==> src/rtl/hourglass_sort_collector.sv <==
// Collects one sorted frame from the sorter stream into parallel key/index/rank vectors.
// Define HOURGLASS_COLLECTOR_CHECK_EN to build the order/stability/index checkers.
module hourglass_sort_collector #(
  parameter int NUMBER_OF_ELEMENTS = 21,
  parameter int KEY_WIDTH          = 8,
  parameter int OUTPUT_INDEX_WIDTH = 5
) (
  input  logic                                             clk,
  input  logic                                             rst,
  input  logic                                             flush,
  input  logic [KEY_WIDTH-1:0]                             axis_in_key,
  input  logic [OUTPUT_INDEX_WIDTH-1:0]                    axis_in_index,
  input  logic                                             axis_in_valid,
  output logic                                             axis_in_ready,
  output logic [NUMBER_OF_ELEMENTS*KEY_WIDTH-1:0]          out_keys,
  output logic [NUMBER_OF_ELEMENTS*OUTPUT_INDEX_WIDTH-1:0] out_indices,
  output logic [NUMBER_OF_ELEMENTS*OUTPUT_INDEX_WIDTH-1:0] out_ranks,
  output logic                                             result_valid,
  input  logic                                             result_ack,
  output logic                                             order_error,
  output logic                                             stability_error,
  output logic                                             index_error
);

  localparam int N  = NUMBER_OF_ELEMENTS;
  localparam int KW = KEY_WIDTH;
  localparam int IW = OUTPUT_INDEX_WIDTH;
  localparam logic [IW-1:0] LAST_BEAT = IW'(N - 1);
  localparam logic [IW:0]   N_EXT     = (IW + 1)'(N);

  typedef enum logic {
    COLLECT = 1'b0,
    HOLD    = 1'b1
  } state_e;

  state_e          state_q, state_d;
  logic [IW-1:0]   count_q, count_d;
  logic [N*KW-1:0] keys_q, keys_d;
  logic [N*IW-1:0] indices_q, indices_d;
  logic [N*IW-1:0] ranks_q, ranks_d;
  logic            xfer;
  logic            in_range;

  assign axis_in_ready = (state_q == COLLECT);
  assign result_valid  = (state_q == HOLD);
  assign xfer          = axis_in_valid && axis_in_ready;
  assign in_range      = ({1'b0, axis_in_index} < N_EXT);
  assign out_keys      = keys_q;
  assign out_indices   = indices_q;
  assign out_ranks     = ranks_q;

  // A beat arriving together with flush is accepted but leaves no trace.
  always_comb begin
    state_d   = state_q;
    count_d   = count_q;
    keys_d    = keys_q;
    indices_d = indices_q;
    ranks_d   = ranks_q;
    if (flush) begin
      state_d = COLLECT;
      count_d = '0;
    end else begin
      case (state_q)
        COLLECT: begin
          if (xfer) begin
            keys_d[int'(count_q)*KW +: KW]    = axis_in_key;
            indices_d[int'(count_q)*IW +: IW] = axis_in_index;
            if (in_range) begin
              ranks_d[int'(axis_in_index)*IW +: IW] = count_q;
            end
            if (count_q == LAST_BEAT) begin
              state_d = HOLD;
              count_d = '0;
            end else begin
              count_d = count_q + 1'b1;
            end
          end
        end
        HOLD: begin
          if (result_ack) begin
            state_d = COLLECT;
          end
        end
        default: state_d = COLLECT;
      endcase
    end
  end

  always_ff @(posedge clk or negedge rst) begin
    if (!rst) begin
      state_q   <= COLLECT;
      count_q   <= '0;
      keys_q    <= '0;
      indices_q <= '0;
      ranks_q   <= '0;
    end else begin
      state_q   <= state_d;
      count_q   <= count_d;
      keys_q    <= keys_d;
      indices_q <= indices_d;
      ranks_q   <= ranks_d;
    end
  end

`ifdef HOURGLASS_COLLECTOR_CHECK_EN
  logic [N-1:0]  seen_q, seen_d;
  logic [KW-1:0] prev_key_q, prev_key_d;
  logic [IW-1:0] prev_index_q, prev_index_d;
  logic          order_q, order_d;
  logic          stability_q, stability_d;
  logic          index_q, index_d;
  logic          clear_flags;

  assign clear_flags     = flush || ((state_q == HOLD) && result_ack);
  assign order_error     = order_q;
  assign stability_error = stability_q;
  assign index_error     = index_q;

  // Neighbour comparisons only make sense once a previous beat of this frame exists.
  always_comb begin
    seen_d       = seen_q;
    prev_key_d   = prev_key_q;
    prev_index_d = prev_index_q;
    order_d      = order_q;
    stability_d  = stability_q;
    index_d      = index_q;
    if (clear_flags) begin
      seen_d      = '0;
      order_d     = 1'b0;
      stability_d = 1'b0;
      index_d     = 1'b0;
    end else if (xfer) begin
      prev_key_d   = axis_in_key;
      prev_index_d = axis_in_index;
      if (count_q != '0) begin
        if (axis_in_key < prev_key_q) begin
          order_d = 1'b1;
        end
        if ((axis_in_key == prev_key_q) && (axis_in_index < prev_index_q)) begin
          stability_d = 1'b1;
        end
      end
      if (!in_range) begin
        index_d = 1'b1;
      end else begin
        if (seen_q[axis_in_index]) begin
          index_d = 1'b1;
        end
        seen_d[axis_in_index] = 1'b1;
      end
    end
  end

  always_ff @(posedge clk or negedge rst) begin
    if (!rst) begin
      seen_q       <= '0;
      prev_key_q   <= '0;
      prev_index_q <= '0;
      order_q      <= 1'b0;
      stability_q  <= 1'b0;
      index_q      <= 1'b0;
    end else begin
      seen_q       <= seen_d;
      prev_key_q   <= prev_key_d;
      prev_index_q <= prev_index_d;
      order_q      <= order_d;
      stability_q  <= stability_d;
      index_q      <= index_d;
    end
  end
`else
  assign order_error     = 1'b0;
  assign stability_error = 1'b0;
  assign index_error     = 1'b0;
`endif

endmodule

==> config.mk <==
export PLATFORM = ihp-sg13g2
export DESIGN_NAME = hourglass_sort_collector
export DESIGN_NICKNAME = d
export VERILOG_FILES = /design/src/rtl/hourglass_sort_collector.sv
export SDC_FILE = /design/constraint.sdc
export NUM_CORES = 1
export LEC_CHECK = 0
export ABC_AREA = 1
export BUFFER_PORTS_ARGS = -buffer_cell sg13g2_buf_2
export CAP_MARGIN = 20
export CORE_ASPECT_RATIO = 0.8
export CORE_UTILIZATION = 54
export DETAILED_ROUTE_END_ITERATION = 8
export MAX_ROUTING_LAYER = Metal4
export PLACE_DENSITY = 0.82
export SETUP_SLACK_MARGIN = 0.1
export SLEW_MARGIN = 20
export SYNTH_ARGS = -nofsm -noshare
export SYNTH_HDL_FRONTEND = slang
export SYNTH_SLANG_ARGS = --single-unit
==> constraint.sdc <==
create_clock -name clk -period 1.9 [get_ports clk]
set_clock_uncertainty 0.15 [all_clocks]
set_input_delay 0 -clock clk [delete_from_list [all_inputs] [get_ports clk]]
set_output_delay 0 -clock clk [all_outputs]
set_load 0.05 [all_outputs]
; Word-level counts from Yosys, hierarchy flattened
; Index checks and enable logic that the tools add are counted.
[op_classes]
mux = 12
n_eq_ne = 2
n_lt_le_gt_ge = 1
add_sub_neg = 4
n_div = 0
n_shift = 6
n_mul = 2
n_reduce_logical = 5
bitwise_logic = 2
[ops]
columns = cell, n
row1 = bitwise mux 105 bit, 2
row2 = "variable shift 5 x 33 -> 105 bit, first input constant", 2
row3 = indexed part select 5 x 33 -> 105 bit, 2
row4 = bitwise mux 168 bit, 1
row5 = "variable shift 8 x 33 -> 168 bit, first input constant", 1
row6 = indexed part select 8 x 33 -> 168 bit, 1
row7 = negator 8 -> 33 bit, 3
row8 = two-way mux 5 bit, 4
row9 = "multiplier 5 x 3 -> 8 bit, second input constant", 2
row10 = "adder 5 x 1 -> 5 bit, second input constant", 1
row11 = "== test 5 bit, second input constant", 1
row12 = "less-than comparator 5 bit, second input constant", 1
row13 = two-way mux 1 bit, 4
row14 = AND reduction 4 bit, 1
row15 = AND reduction 3 bit, 1
row16 = "inequality test 2 bit, second input constant", 1
row17 = inverter 1 bit, 2
row18 = one-hot mux 1 bit (2 select lines), 1
row19 = AND reduction 2 bit, 1
row20 = nonzero test 2 bit, 1
row21 = logical AND 1 bit, 1
[totals]
output_inout_bits = 383
romBits = 0
register_bits = 384
elab_cells = 39
mem_bits_rw = 0
n_memories = 0
latch_bits = 0

; Longest topological paths before layout
; Gate-level depths: netlist of the first run.
[logic_depth]
word_depth = 5
depth_mapped = 12
ltp_nobuf = 9

; Worst setup path before layout of the first run
; Ideal clock, no wire load.
[synth_timing]
path_type = reg2reg
start = register state_q (netlist: result_valid)
end = register ranks_q[25] (netlist: out_ranks[25])
stages_incl_launch_ff = 12
t_arrival_ns = 1.453
required_time_ns = 1.623
setup_ns = 0.127
path_buffers = 4
setup_slack_ns = 0.170
cell_sequence = dfrbpq_1 inv_1 nand2_1 nor2_1 buf_2 nand3_1 nand2_1 buf_4 buf_4 buf_2 nand4_1 o21ai_1
[synth_between]
elab_chain_cells = 3
[synth_rtl]
columns = element, line_no
row1 = start: declaration, 36  ; state_e state_q, state_d;
row2 = start signal: assignment, 97  ; state_q <= state_d;
row3 = inverter 1 bit (no source line) *, n/a
row4 = net axis_in_ready, 14  ; output logic axis_in_ready,
row5 = logical AND 1 bit, 46  ; assign xfer = axis_in_valid && axis_in_ready;
row6 = AND reduction 4 bit (no source line) *, n/a
row7 = end signal: assignment, 101  ; ranks_q <= ranks_d;
row8 = end: declaration, 40  ; logic [N*IW-1:0] ranks_q, ranks_d;
; The timed path passes the listed nets; every way through them passes the cells marked *.
; A chain may end at the register's enable or synchronous reset.

; Final worst setup path of the first run
[layout_timing]
start = input axis_in_index[1]
end = register ranks_q[13] (netlist: out_ranks[13])
[layout_between]
elab_chain_cells = 4
word_cells_on_any_way = 7
[layout_rtl]
columns = element, line_no
row1 = start: declaration, 12  ; input logic [OUTPUT_INDEX_WIDTH-1:0] axis_in_index,
row2 = multiplier 5 x 3 -> 8 bit, 69  ; ranks_d[int'(axis_in_index)*IW +: IW] = count_q;
row3 = negator 8 -> 33 bit, 69
row4 = indexed part select 5 x 33 -> 105 bit / variable shift 5 x 33 -> 105 bit (equally long branches), 69
row5 = bitwise mux 105 bit, 69
; Several ways; a longest one is shown, not always the timed one.

==> results.rst, run 1 <==
.. list-table::
   :header-rows: 1

   * - Metric
     - Value
   * - Insertion delay to the later sink of the worst-skew pair
     - 320 ps
   * - Detailed-routing iteration count for the pre-antenna-repair pass
     - 5
   * - Number of slew-limit violations in the final report
     - 0
   * - Max incr delay on CP
     - 370 ps
   * - Period utilisation layout
     - 0.9018
   * - CP endpoint kind
     - flip-flop
   * - Normalized max-slew margin
     - 0.8280
   * - Most instantiated library cell after synthesis
     - nand2_1
   * - Worst vdd ir
     - 12.86 mV
   * - Primary FF master, synth
     - dfrbpq_1
   * - Die extent in y
     - 245.0 um
   * - Final total negative setup slack
     - 0 ps
   * - First-pass GRT wire length
     - 113500 um
   * - H-tree depth
     - 3
   * - Slew of the pin with the lowest slew margin
     - 431.2 ps
   * - Iteration-0 DRC Markers
     - 1116
   * - Avg Cell Area, Syn
     - 17.10 um2
   * - Crit-path slowest cell
     - dlygate4sd3_1
   * - Largest family of logic cells by synthesized area
     - simple AND/OR/NAND/NOR gates
   * - N_taps
     - 0
   * - Fraction of synthesized cell area in xor and xnor cells
     - 0.001463
   * - CP cell instances
     - dlygate4sd3_1 > buf_2 > nor2_2 > nand3_1 > nand2_1 > nand2_1 > buf_1 > inv_2 > nand3_1 > nand2_1 > nand2_1
   * - Top cell type's share of synthesized area
     - 0.6321
   * - Worst-path fanout max
     - 8
   * - Vias post-DR
     - 14460
   * - Total length of routed wires
     - 77620 um
   * - Final-stage net count
     - 2342
   * - Fraction of the mapped netlist area in simple logic gates
     - 0.2115
   * - Fraction of the mapped netlist area in compound gates
     - 0.08547
   * - All-layer global routing usage
     - 0.1853
   * - Most common cell on crit path
     - nand2_1
   * - DPL Wire Length
     - 60530 um
   * - Floorplan Core Area
     - 54490 um2
   * - # port buffers
     - 397
   * - Via count of the first global-routing pass
     - 14490
   * - TritonCTS clock tree
     - done
   * - Initial Utilization
     - 0.5462
   * - Post-synthesis sequential area ratio
     - 0.6321
   * - Largest net degree at the start of global routing
     - 9
   * - Setup repair after global routing missed its margin
     - yes
   * - Yosys synthesis warning count
     - 1
   * - Max-cap violations
     - 0
   * - Power per unit of standard cell area
     - 570.6 nW/um2
   * - Average via count per standard cell
     - 6.228
   * - Final routed wire length divided by cell count
     - 33.43 um
   * - Post-synth top cells
     - nand2_1 (550), dfrbpq_1 (384), o21ai_1 (253)
   * - Count of buffering cells on the critical path with inverters included
     - 4
   * - TritonCTS buffer count
     - 57
   * - DRC violations left
     - 0
   * - Gr ovfl total
     - 0
   * - Worst Path Arrival
     - 1760 ps
   * - Family of cells with the greatest summed delay on the critical path
     - simple AND/OR/NAND/NOR gates
   * - Crit path kind
     - in2reg
   * - Critical Path Start Type
     - input port
   * - Routability-driven placement congestion ratio
     - 0.7538
   * - Final setup violating endpoints
     - 0
   * - DIE AREA
     - 72880 um2
   * - Buffers from clock root to sink, at most
     - 3
   * - Share of cell area taken by muxes after synthesis
     - 0.003048
   * - Worst hold slack
     - 135.6 ps
   * - FF+latch count, synth
     - 384
   * - Final hold violation count
     - 0
   * - Root cell of the clock tree
     - buf_8
   * - Clock sink total
     - 384
   * - Lkg Pwr
     - 1383 nW
   * - Worst-path clk slew
     - 30 ps
   * - Most area-consuming cells after synthesis
     - dfrbpq_1 (63%), nand2_1 (13%), o21ai_1 (7.7%)
   * - Required time at the worst-slack endpoint
     - 1940 ps
   * - Post-layout minimum cycle time
     - 1713 ps
   * - Number of rows created at floorplan
     - 55
   * - Ratio of cells with drive above 1 in the final layout
     - 0.2270
   * - Number of routed nets with antenna violations
     - 0
   * - Number of distinct library cell variants in the gate-level netlist after synthesis
     - 26
   * - Antenna violations before repair
     - 0
   * - Signed area change from the synthesized netlist to the final layout
     - 23.32%
   * - Post-synthesis instance total
     - 1740
   * - Status
     - complete, no violations
   * - Filler cell count
     - 2458
   * - Die W
     - 297.5 um
   * - Number of max-fanout violations in the final report
     - 0
   * - # IOs
     - 401
   * - Max Freq
     - 583.6 MHz
   * - Min-delay worst type
     - reg2reg
   * - Diode insertion count for antenna repair
     - 0
   * - Synth Cell Area
     - 29760 um2
   * - Cell type with the highest aggregate area in the netlist
     - dfrbpq_1
final cells by class:
type                            instances  area (um2)  share of cell area
Tie cell                                3       21.77           0.0005932
Clock buffer                           57        2390             0.06511
Sequential cell                       384       18810              0.5126
Multi-Input combinational cell       1104        9014              0.2456
Timing Repair Buffer                  654        5784              0.1576
Inverter                              120       680.4             0.01854
report_power, final:
part	switching, mW	total, mW	internal, mW
logic	1.97	2.63	0.661
clock network	2.23	6.23	4.00
registers	0.301	12.1	11.8
total	4.50	20.9	16.4
final timing paths:
path	from	end	slack, ps	cells past startpoint
max in group asynchronous	rst	out_keys[37]	730	5
min in group asynchronous	rst	out_indices[97]	290	3
worst max-delay path	axis_in_index[1]	out_ranks[13]	190	11
worst min register to register	out_ranks[50]	out_ranks[50]	140	2
worst min-delay path	out_ranks[50]	out_ranks[50]	140	2
worst max register to register	count_q[1]	out_keys[57]	190	9
metrics by stage:
stage | setup WS (ps) | std cells | util | power [mW] | area, um2
floorplan | 169.9 | 1742 | - | 13.69 | 29780
global placement | 191.2 | 2233 | 0.6210 | 14.67 | 33840
detailed placement | 71.97 | 2233 | 0.6210 | 14.74 | 33840
CTS | 88.78 | 2309 | 0.6707 | 20.92 | 36540
global route | 51.82 | 2322 | 0.6736 | 21.39 | 36700
finish | 186.6 | 2322 | 0.6736 | 20.94 | 36700
routing by layer:
| metal | vias up | wire length (um) | global-route usage |
|---|---|---|---|
| Metal1 | 7015 | - | - |
| Metal2 | 6972 | 38860 | 0.3197 |
| Metal3 | 474 | 35680 | 0.2203 |
| Metal4 | 0 | 3075 | 0.006756 |
| Metal5 | - | 0 | - |
flip-flops by register name, indices dropped and copies added (netlist names):
signal / flops
out_ranks: 105
out_indices: 105
count_q: 5
result_valid: 1
out_keys: 168
kinds of logic after synthesis:
logic type      after synthesis
compound gates              280
buf+inv                     251
other cells                   1
flops                       384
xor+xnor                      3
simple gates                816
mux                           5
cells in the final DEF, fill, tap and decap left out, types with 2 or more instances in the layout:
master         Yosys  layout
a21oi_1           26      26
buf_1             61     207
buf_16             0      48
buf_2             38     420
buf_4             28       3
buf_8              4      14
dfrbpq_1         384     384
dlygate4sd3_1      0      19
inv_1            109     109
inv_2              9       9
inv_4              2       2
mux2_1             5       5
nand2_1          550     545
nand2_2            6      11
nand2b_1           3       3
nand3_1          125     125
nand4_1            7       7
nor2_1           101      95
nor2_2            10      16
nor3_1             8       8
nor3_2             3       3
o21ai_1          253     253
tielo              1       3
xnor2_1            3       3
what timing repair did:
| item | in CTS | in global routing |
|---|---|---|
| pin swaps | 0 | 7 |
| hold endpoints to repair | 98 | 0 |
| hold buffers | 19 | 0 |
| gates resized for setup | 1 | 14 |
| gates cloned | 0 | 0 |
| endpoints found under the setup margin | 6 | 179 |
| setup buffers | 0 | 13 |
worst reg2reg max path: stages (launching register included):
cell      delay [ps]
dfrbpq_1         230
nor2_2           130
buf_1            110
nand2_1           70
nand2_1           50
nand2_1          100
nor2_1           200
buf_1            220
nand2_1          140
o21ai_1          160
(Power assumes the default switching activity.)
==> inputs of run 2 (changes only) <==
--- a/config.mk
+++ b/config.mk
@@ -6,7 +6,7 @@
 export NUM_CORES = 1
 export LEC_CHECK = 0
 export ABC_AREA = 1
-export BUFFER_PORTS_ARGS = -buffer_cell sg13g2_buf_2
+export BUFFER_PORTS_ARGS = -buffer_cell sg13g2_buf_4
 export CAP_MARGIN = 20
 export CORE_ASPECT_RATIO = 0.8
 export CORE_UTILIZATION = 54
==> run 2 against run 1 <==
Via count grew 0.33%; critical path type is now reg2reg; total power grew 1.7%; worst setup slack lost 40 ps; fmax shrank 2.3%; non-clock buffer count shrank 7; sequential power is essentially flat; design area grew 5.8%; clock-buffer cell count is the same; sequential cell count is the same; wire length grew 0.97%; largest power group unchanged.
==> results.rst, run 2 (synthesis gave the netlist of run 1 again) <==
.. list-table::
   :header-rows: 1

   * - Metric
     - Value
   * - Status
     - complete, no violations
   * - Number of max-fanout violations in the final report
     - 0 (unchanged)
   * - All-layer global routing usage
     - 0.1882 (+0.002928)
   * - Average via count per standard cell
     - 6.267 (+0.64%)
   * - Worst Path Arrival
     - 1810 ps (+50 ps)
   * - Largest net degree at the start of global routing
     - 9 (unchanged)
   * - Detailed-routing iteration count for the pre-antenna-repair pass
     - 5 (unchanged)
   * - Critical path capture point
     - result_valid
   * - Critical Path Start Type
     - flip-flop
   * - Antenna violations before repair
     - 0 (unchanged)
   * - Number of routed nets with antenna violations
     - 0 (unchanged)
   * - Min-delay worst type
     - reg2reg
   * - Via count of the first global-routing pass
     - 14440 (-0.32%)
   * - Post-layout minimum cycle time
     - 1754 ps (+40.37 ps)
   * - Number of rows created at floorplan
     - 55 (unchanged)
   * - Gr ovfl total
     - 0 (unchanged)
   * - Worst-path clk slew
     - 30 ps (about the same)
   * - Critical R2R Capture
     - result_valid
   * - Lkg Pwr
     - 1307 nW (-5.5%)
   * - Total length of routed wires
     - 78370 um (+0.97%)
   * - Insertion delay to the later sink of the worst-skew pair
     - 320 ps (about the same)
   * - Root cell of the clock tree
     - buf_8
   * - Buffers from clock root to sink, at most
     - 3 (unchanged)
   * - Final core area utilization
     - 0.7127 (+0.03909)
   * - N_taps
     - 0 (unchanged)
   * - Length in cells of the worst reg-to-reg path
     - 7 (-2)
   * - Final-stage net count
     - 2335 (-0.30%)
   * - Signed area change from the synthesized netlist to the final layout
     - 30.48%
   * - Metal3 global-route usage
     - 0.2220 (+0.001661)
   * - Final routed wire length divided by cell count
     - 33.85 um (+1.3%)
   * - Grt peak-use layer
     - Metal2
   * - DIE AREA
     - 72880 um2 (unchanged)
   * - Final hold violation count
     - 0 (unchanged)
   * - Die W
     - 297.5 um (unchanged)
   * - Global-route Metal4 utilization
     - 0.005824 (-0.0009319)
   * - Normalized max-slew margin
     - 0.7801 (-0.04796)
   * - Worst-path fanout max
     - 8 (unchanged)
   * - Max Freq
     - 570.2 MHz (-2.3%)
   * - Final Total Pwr
     - 21.30 mW (+1.7%)
   * - Floorplan Core Area
     - 54490 um2 (unchanged)
   * - Required time at the worst-slack endpoint
     - 1960 ps (+20 ps)
   * - Source of the worst register-to-register timing path
     - count_q[3]
   * - Clock sink total
     - 384 (unchanged)
   * - Initial Utilization
     - 0.5462 (unchanged)
   * - TritonCTS clock tree
     - done
   * - Slew of the pin with the lowest slew margin
     - 551.5 ps (+120.3 ps)
   * - Max-cap violations
     - 0 (unchanged)
   * - TritonCTS buffer count
     - 57 (unchanged)
   * - Final setup violating endpoints
     - 0 (unchanged)
   * - Number of slew-limit violations in the final report
     - 0 (unchanged)
   * - CP endpoint kind
     - flip-flop
   * - Diode insertion count for antenna repair
     - 0 (unchanged)
   * - Final total negative setup slack
     - 0 ps (unchanged)
   * - DRC violations left
     - 0 (unchanged)
   * - H-tree depth
     - 3 (unchanged)
   * - Iteration-0 DRC Markers
     - 1170 (+4.8%)
   * - DPL Wire Length
     - 60820 um (+0.48%)
   * - Vias post-DR
     - 14510 (+0.33%)
   * - Period utilisation layout
     - 0.9231 (+0.02125)
   * - Commonest non-fill, non-tap cells in the layout
     - nand2_1 (543), buf_4 (400), dfrbpq_1 (384)
   * - Minimum setup slack in the final design
     - 146.2 ps (-40.37 ps)
   * - Die extent in y
     - 245.0 um (unchanged)
   * - Crit path kind
     - reg2reg
   * - Slack of the worst reg-to-reg path
     - 150 ps (-40 ps)
   * - Timing startpoint of the critical path
     - count_q[3]
   * - Most common library cell in the layout ignoring fill and taps
     - nand2_1
   * - Metal2 track utilization from global routing
     - 0.3281 (+0.008387)
   * - # IOs
     - 401 (unchanged)
   * - Power per unit of standard cell area
     - 548.6 nW/um2 (-3.9%)
   * - Setup repair after global routing missed its margin
     - yes
   * - Pre-CTS setup slack
     - 53.07 ps (-18.90 ps)
   * - Routability-driven placement congestion ratio
     - 0.7569 (+0.41%)
   * - Ratio of cells with drive above 1 in the final layout
     - 0.2311 (+0.004142)
   * - # port buffers
     - 397 (unchanged)
   * - First-pass GRT wire length
     - 115000 um (+1.2%)
   * - Flip-flop count of the largest register after layout
     - 168 (unchanged)
   * - Worst vdd ir
     - 11.81 mV (-8.2%)
run 2: how the worst min path moves through the flow:
stage | startpoint | to | slack (ps) | cells after the start
6_report | out_keys[111] | out_keys[111] | 140 | 2
5_1_grt | axis_in_key[6] | out_keys[110] | 100 | 4
3_5_place_dp | result_ack | result_valid | 20 | 2
4_1_cts | axis_in_index[3] | out_indices[58] | 100 | 4
3_3_place_gp | result_ack | result_valid | 20 | 2
2_1_floorplan | result_ack | result_valid | -70 | 1
run 2: where the power goes:
group	switching, mW	internal [mW]	total [mW]
Combinational	1.97	0.947	2.92
Sequential	0.328	11.8	12.1
Clock	2.28	4.00	6.28
Total	4.58	16.7	21.3
run 2: critical path, stage by stage (launching register included):
cell           delay [ps]
dfrbpq_1              170
inv_1                 120
buf_1                 220
nand3_1               170
nor2_1                160
nand2_2               190
o21ai_1                80
dlygate4sd3_1         380
run 2: repair_timing:
action	in CTS	in global routing
hold buffers	18	0
setup buffers	0	12
setup endpoints to repair	34	202
resized for setup	0	16
pin swaps	0	6
hold endpoints to repair	234	0
run 2: area by class of cell:
| cell class | count | area, um2 |
|---|---|---|
| Clock buffer | 57 | 2390 |
| Fill cell | 2350 | 15650 |
| Inverter | 120 | 680.4 |
| Multi-Input combinational cell | 1104 | 9014 |
| Sequential cell | 384 | 18810 |
| Tie cell | 3 | 21.77 |
| Timing Repair Buffer | 647 | 7914 |
run 2: metal layers:
layer,vias to the layer above,wire [um]
Metal4,0,3727
Metal1,7010,-
Metal2,6946,38920
Metal3,553,35730
Metal5,-,0
run 2: per-stage QoR:
| step | hold WS (ps) | std cells | area [um2] |
|---|---|---|---|
| floorplan | -68.98 | 1742 | 29780 |
| global placement | 16.07 | 2228 | 35980 |
| detailed placement | 21.97 | 2228 | 35980 |
| CTS | 104.7 | 2303 | 38660 |
| global route | 103.5 | 2315 | 38830 |
| finish | 136.6 | 2315 | 38830 |
==> inputs of run 3 (changes only) <==
--- a/config.mk
+++ b/config.mk
@@ -8,7 +8,7 @@
 export ABC_AREA = 1
 export BUFFER_PORTS_ARGS = -buffer_cell sg13g2_buf_4
 export CAP_MARGIN = 20
-export CORE_ASPECT_RATIO = 0.8
+export CORE_ASPECT_RATIO = 0.7
 export CORE_UTILIZATION = 54
 export DETAILED_ROUTE_END_ITERATION = 8
 export MAX_ROUTING_LAYER = Metal4
==> run 3 against run 2 <==
Via count fell by 0.28%; design area is 0.74% higher; fmax grew 2.9%; sequential power is essentially flat; combinational power hardly changed; worst setup slack gained 49 ps; non-clock buffer count increased by 10; clock-buffer cell count is the same; die area up 0.22%; first-iteration DRC count decreased by 9.7%.
==> results.rst, run 3 (synthesis gave the netlist of run 1 again) <==
.. list-table::
   :header-rows: 1

   * - Metric
     - Value
   * - Status
     - complete, no violations
   * - Global-route Metal4 utilization
     - 0.002822 (-0.003002)
   * - Floorplan Core Area
     - 54040 um2 (-0.82%)
   * - DPL Wire Length
     - 61810 um (+1.6%)
   * - Combined area of the multi-input logic cells
     - 9010 um2 (about the same)
   * - Max incr delay on CP
     - 370 ps (about the same)
   * - Crit-path slowest cell
     - dlygate4sd3_1
   * - Antenna violations before repair
     - 0 (unchanged)
   * - Final routed wire length divided by cell count
     - 34.12 um (+0.78%)
   * - CP cell instances
     - dlygate4sd3_1 > buf_4 > nor2_2 > nand3_1 > nand2_1 > nand2_1 > buf_1 > nand3_1 > buf_1 > nand2_1 > o21ai_1
   * - Insertion delay to the later sink of the worst-skew pair
     - 270 ps (-50 ps)
   * - Power per unit of standard cell area
     - 555.5 nW/um2 (+1.3%)
   * - Grt peak-use layer
     - Metal2
   * - Gr ovfl total
     - 0 (unchanged)
   * - Final hold violation count
     - 0 (unchanged)
   * - Root cell of the clock tree
     - buf_16
   * - Number of max-fanout violations in the final report
     - 0 (unchanged)
   * - Via count of the first global-routing pass
     - 14610 (+1.2%)
   * - Critical path capture point
     - out_ranks[88]
   * - Slack of the worst reg-to-reg path
     - 200 ps (+50 ps)
   * - Worst vdd ir
     - 14.46 mV (+22%)
   * - Total length of routed wires
     - 79320 um (+1.2%)
   * - Ratio of cells with drive above 1 in the final layout
     - 0.2335 (+0.002447)
   * - Setup repair after global routing missed its margin
     - no
   * - Max Freq
     - 586.7 MHz (+2.9%)
   * - H-tree depth
     - 3 (unchanged)
   * - Lkg Pwr
     - 1268 nW (-3.0%)
   * - Max-cap violations
     - 0 (unchanged)
   * - Number of slew-limit violations in the final report
     - 0 (unchanged)
   * - Critical Path Start Type
     - input port
   * - Worst hold slack
     - 126.9 ps (-9.683 ps)
   * - Min-delay worst type
     - in2reg
   * - TritonCTS buffer count
     - 57 (unchanged)
   * - Iteration-0 DRC Markers
     - 1057 (-9.7%)
   * - Worst-path fanout max
     - 8 (unchanged)
   * - Final total negative setup slack
     - 0 ps (unchanged)
   * - TritonCTS clock tree
     - done
   * - # IOs
     - 401 (unchanged)
   * - Normalized max-slew margin
     - 0.8248 (+0.04479)
   * - Commonest non-fill, non-tap cells in the layout
     - nand2_1 (546), buf_4 (403), dfrbpq_1 (384)
   * - N_taps
     - 0 (unchanged)
   * - Filler cell count
     - 2298 (-2.2%)
   * - Slew of the pin with the lowest slew margin
     - 439.2 ps (-112.3 ps)
   * - Worst Path Arrival
     - 1690 ps (-120 ps)
   * - Metal2 track utilization from global routing
     - 0.3315 (+0.003457)
   * - Die W
     - 315.6 um (+6.1%)
   * - Worst-path clk slew
     - 20 ps (about the same)
   * - Signed area change from the synthesized netlist to the final layout
     - 31.45%
   * - All-layer global routing usage
     - 0.1893 (+0.001092)
   * - Largest net degree at the start of global routing
     - 9 (unchanged)
   * - Vias post-DR
     - 14470 (-0.28%)
   * - Number of routed nets with antenna violations
     - 0 (unchanged)
   * - Final-stage net count
     - 2345 (+0.43%)
   * - Period utilisation layout
     - 0.8971 (-0.02594)
   * - Length in cells of the worst reg-to-reg path
     - 9 (+2)
   * - Critical R2R Capture
     - out_indices[36]
   * - Number of rows created at floorplan
     - 51 (-7.3%)
   * - Routability-driven placement congestion ratio
     - 0.7477 (-1.2%)
   * - Buffers from clock root to sink, at most
     - 3 (unchanged)
   * - DIE AREA
     - 73030 um2 (+0.22%)
   * - Initial Utilization
     - 0.5507 (+0.004511)
   * - Average via count per standard cell
     - 6.223 (-0.71%)
   * - Required time at the worst-slack endpoint
     - 1880 ps (-80 ps)
   * - Flip-flop count of the largest register after layout
     - 168 (unchanged)
   * - Clock sink total
     - 384 (unchanged)
   * - Metal3 global-route usage
     - 0.2252 (+0.003167)
   * - CP endpoint kind
     - flip-flop
   * - Timing startpoint of the critical path
     - axis_in_index[0]
   * - Crit path kind
     - in2reg
   * - # port buffers
     - 397 (unchanged)
   * - Die extent in y
     - 231.4 um (-5.5%)
   * - Most common cell on crit path
     - nand2_1
   * - Detailed-routing iteration count for the pre-antenna-repair pass
     - 5 (unchanged)
   * - Final setup violating endpoints
     - 0 (unchanged)
   * - First-pass GRT wire length
     - 116200 um (+1.1%)
   * - Post-layout minimum cycle time
     - 1705 ps (-49.29 ps)
   * - Source of the worst register-to-register timing path
     - count_q[1]
   * - Reg area
     - 18810 um2 (unchanged)
   * - Most common library cell in the layout ignoring fill and taps
     - nand2_1
   * - Diode insertion count for antenna repair
     - 0 (unchanged)
   * - DRC violations left
     - 0 (unchanged)
run 3: where the power goes:
group	internal, mW	switching [mW]
combinational	0.959	1.99
sequential	11.8	0.313
clock	4.36	2.32
run 3: area by class of cell:
class / instances / share of cell area
clock buffer: 57 / 0.06609
timing repair buffer: 657 / 0.2047
multi-input combinational: 1104 / 0.2303
sequential: 384 / 0.4809
tie: 3 / 0.0005566
inverter: 120 / 0.01744
run 3: worst min-delay path by stage:
stage / startpoint / to / depth (start not counted)
after floorplan: result_ack / result_valid / 1
after global placement: result_ack / result_valid / 2
after detailed placement: result_ack / result_valid / 2
after CTS: result_ack / result_valid / 3
after global routing: result_ack / result_valid / 3
final: result_ack / result_valid / 3
run 3: timing repair:
| action | in CTS | in global routing |
|---|---|---|
| setup endpoints to repair | 17 | 192 |
| gates resized for setup | 3 | 18 |
| endpoints found under the hold margin | 122 | 0 |
| pin swaps | 1 | 4 |
| setup buffers | 2 | 16 |
| hold buffers | 17 | 0 |
run 3: critical path: cells and delay by family:
family / cells / cell delay (ps)
buffers and inverters: 4 / 830
and+or+nand+nor: 6 / 780
AOI/OAI and AO/OA: 1 / 60
run 3: layer usage:
layer | wire length [um] | vias to the layer above
Metal5 | 0 | -
Metal4 | 2958 | 0
Metal3 | 35660 | 453
Metal2 | 40700 | 6999
Metal1 | - | 7016
run 3: through the flow:
step           cell area [um2]  cells  power [mW]    util  setup slack (ps)
2_1_floorplan            29780   1742       13.69       -             169.9
3_3_place_gp             36020   2232       15.00  0.6666             198.3
3_5_place_dp             36030   2233       15.06  0.6667             82.76
4_1_cts                  38920   2309       21.70  0.7202             99.60
5_1_grt                  39120   2325       22.18  0.7239             96.30
6_report                 39120   2325       21.73  0.7239             195.5
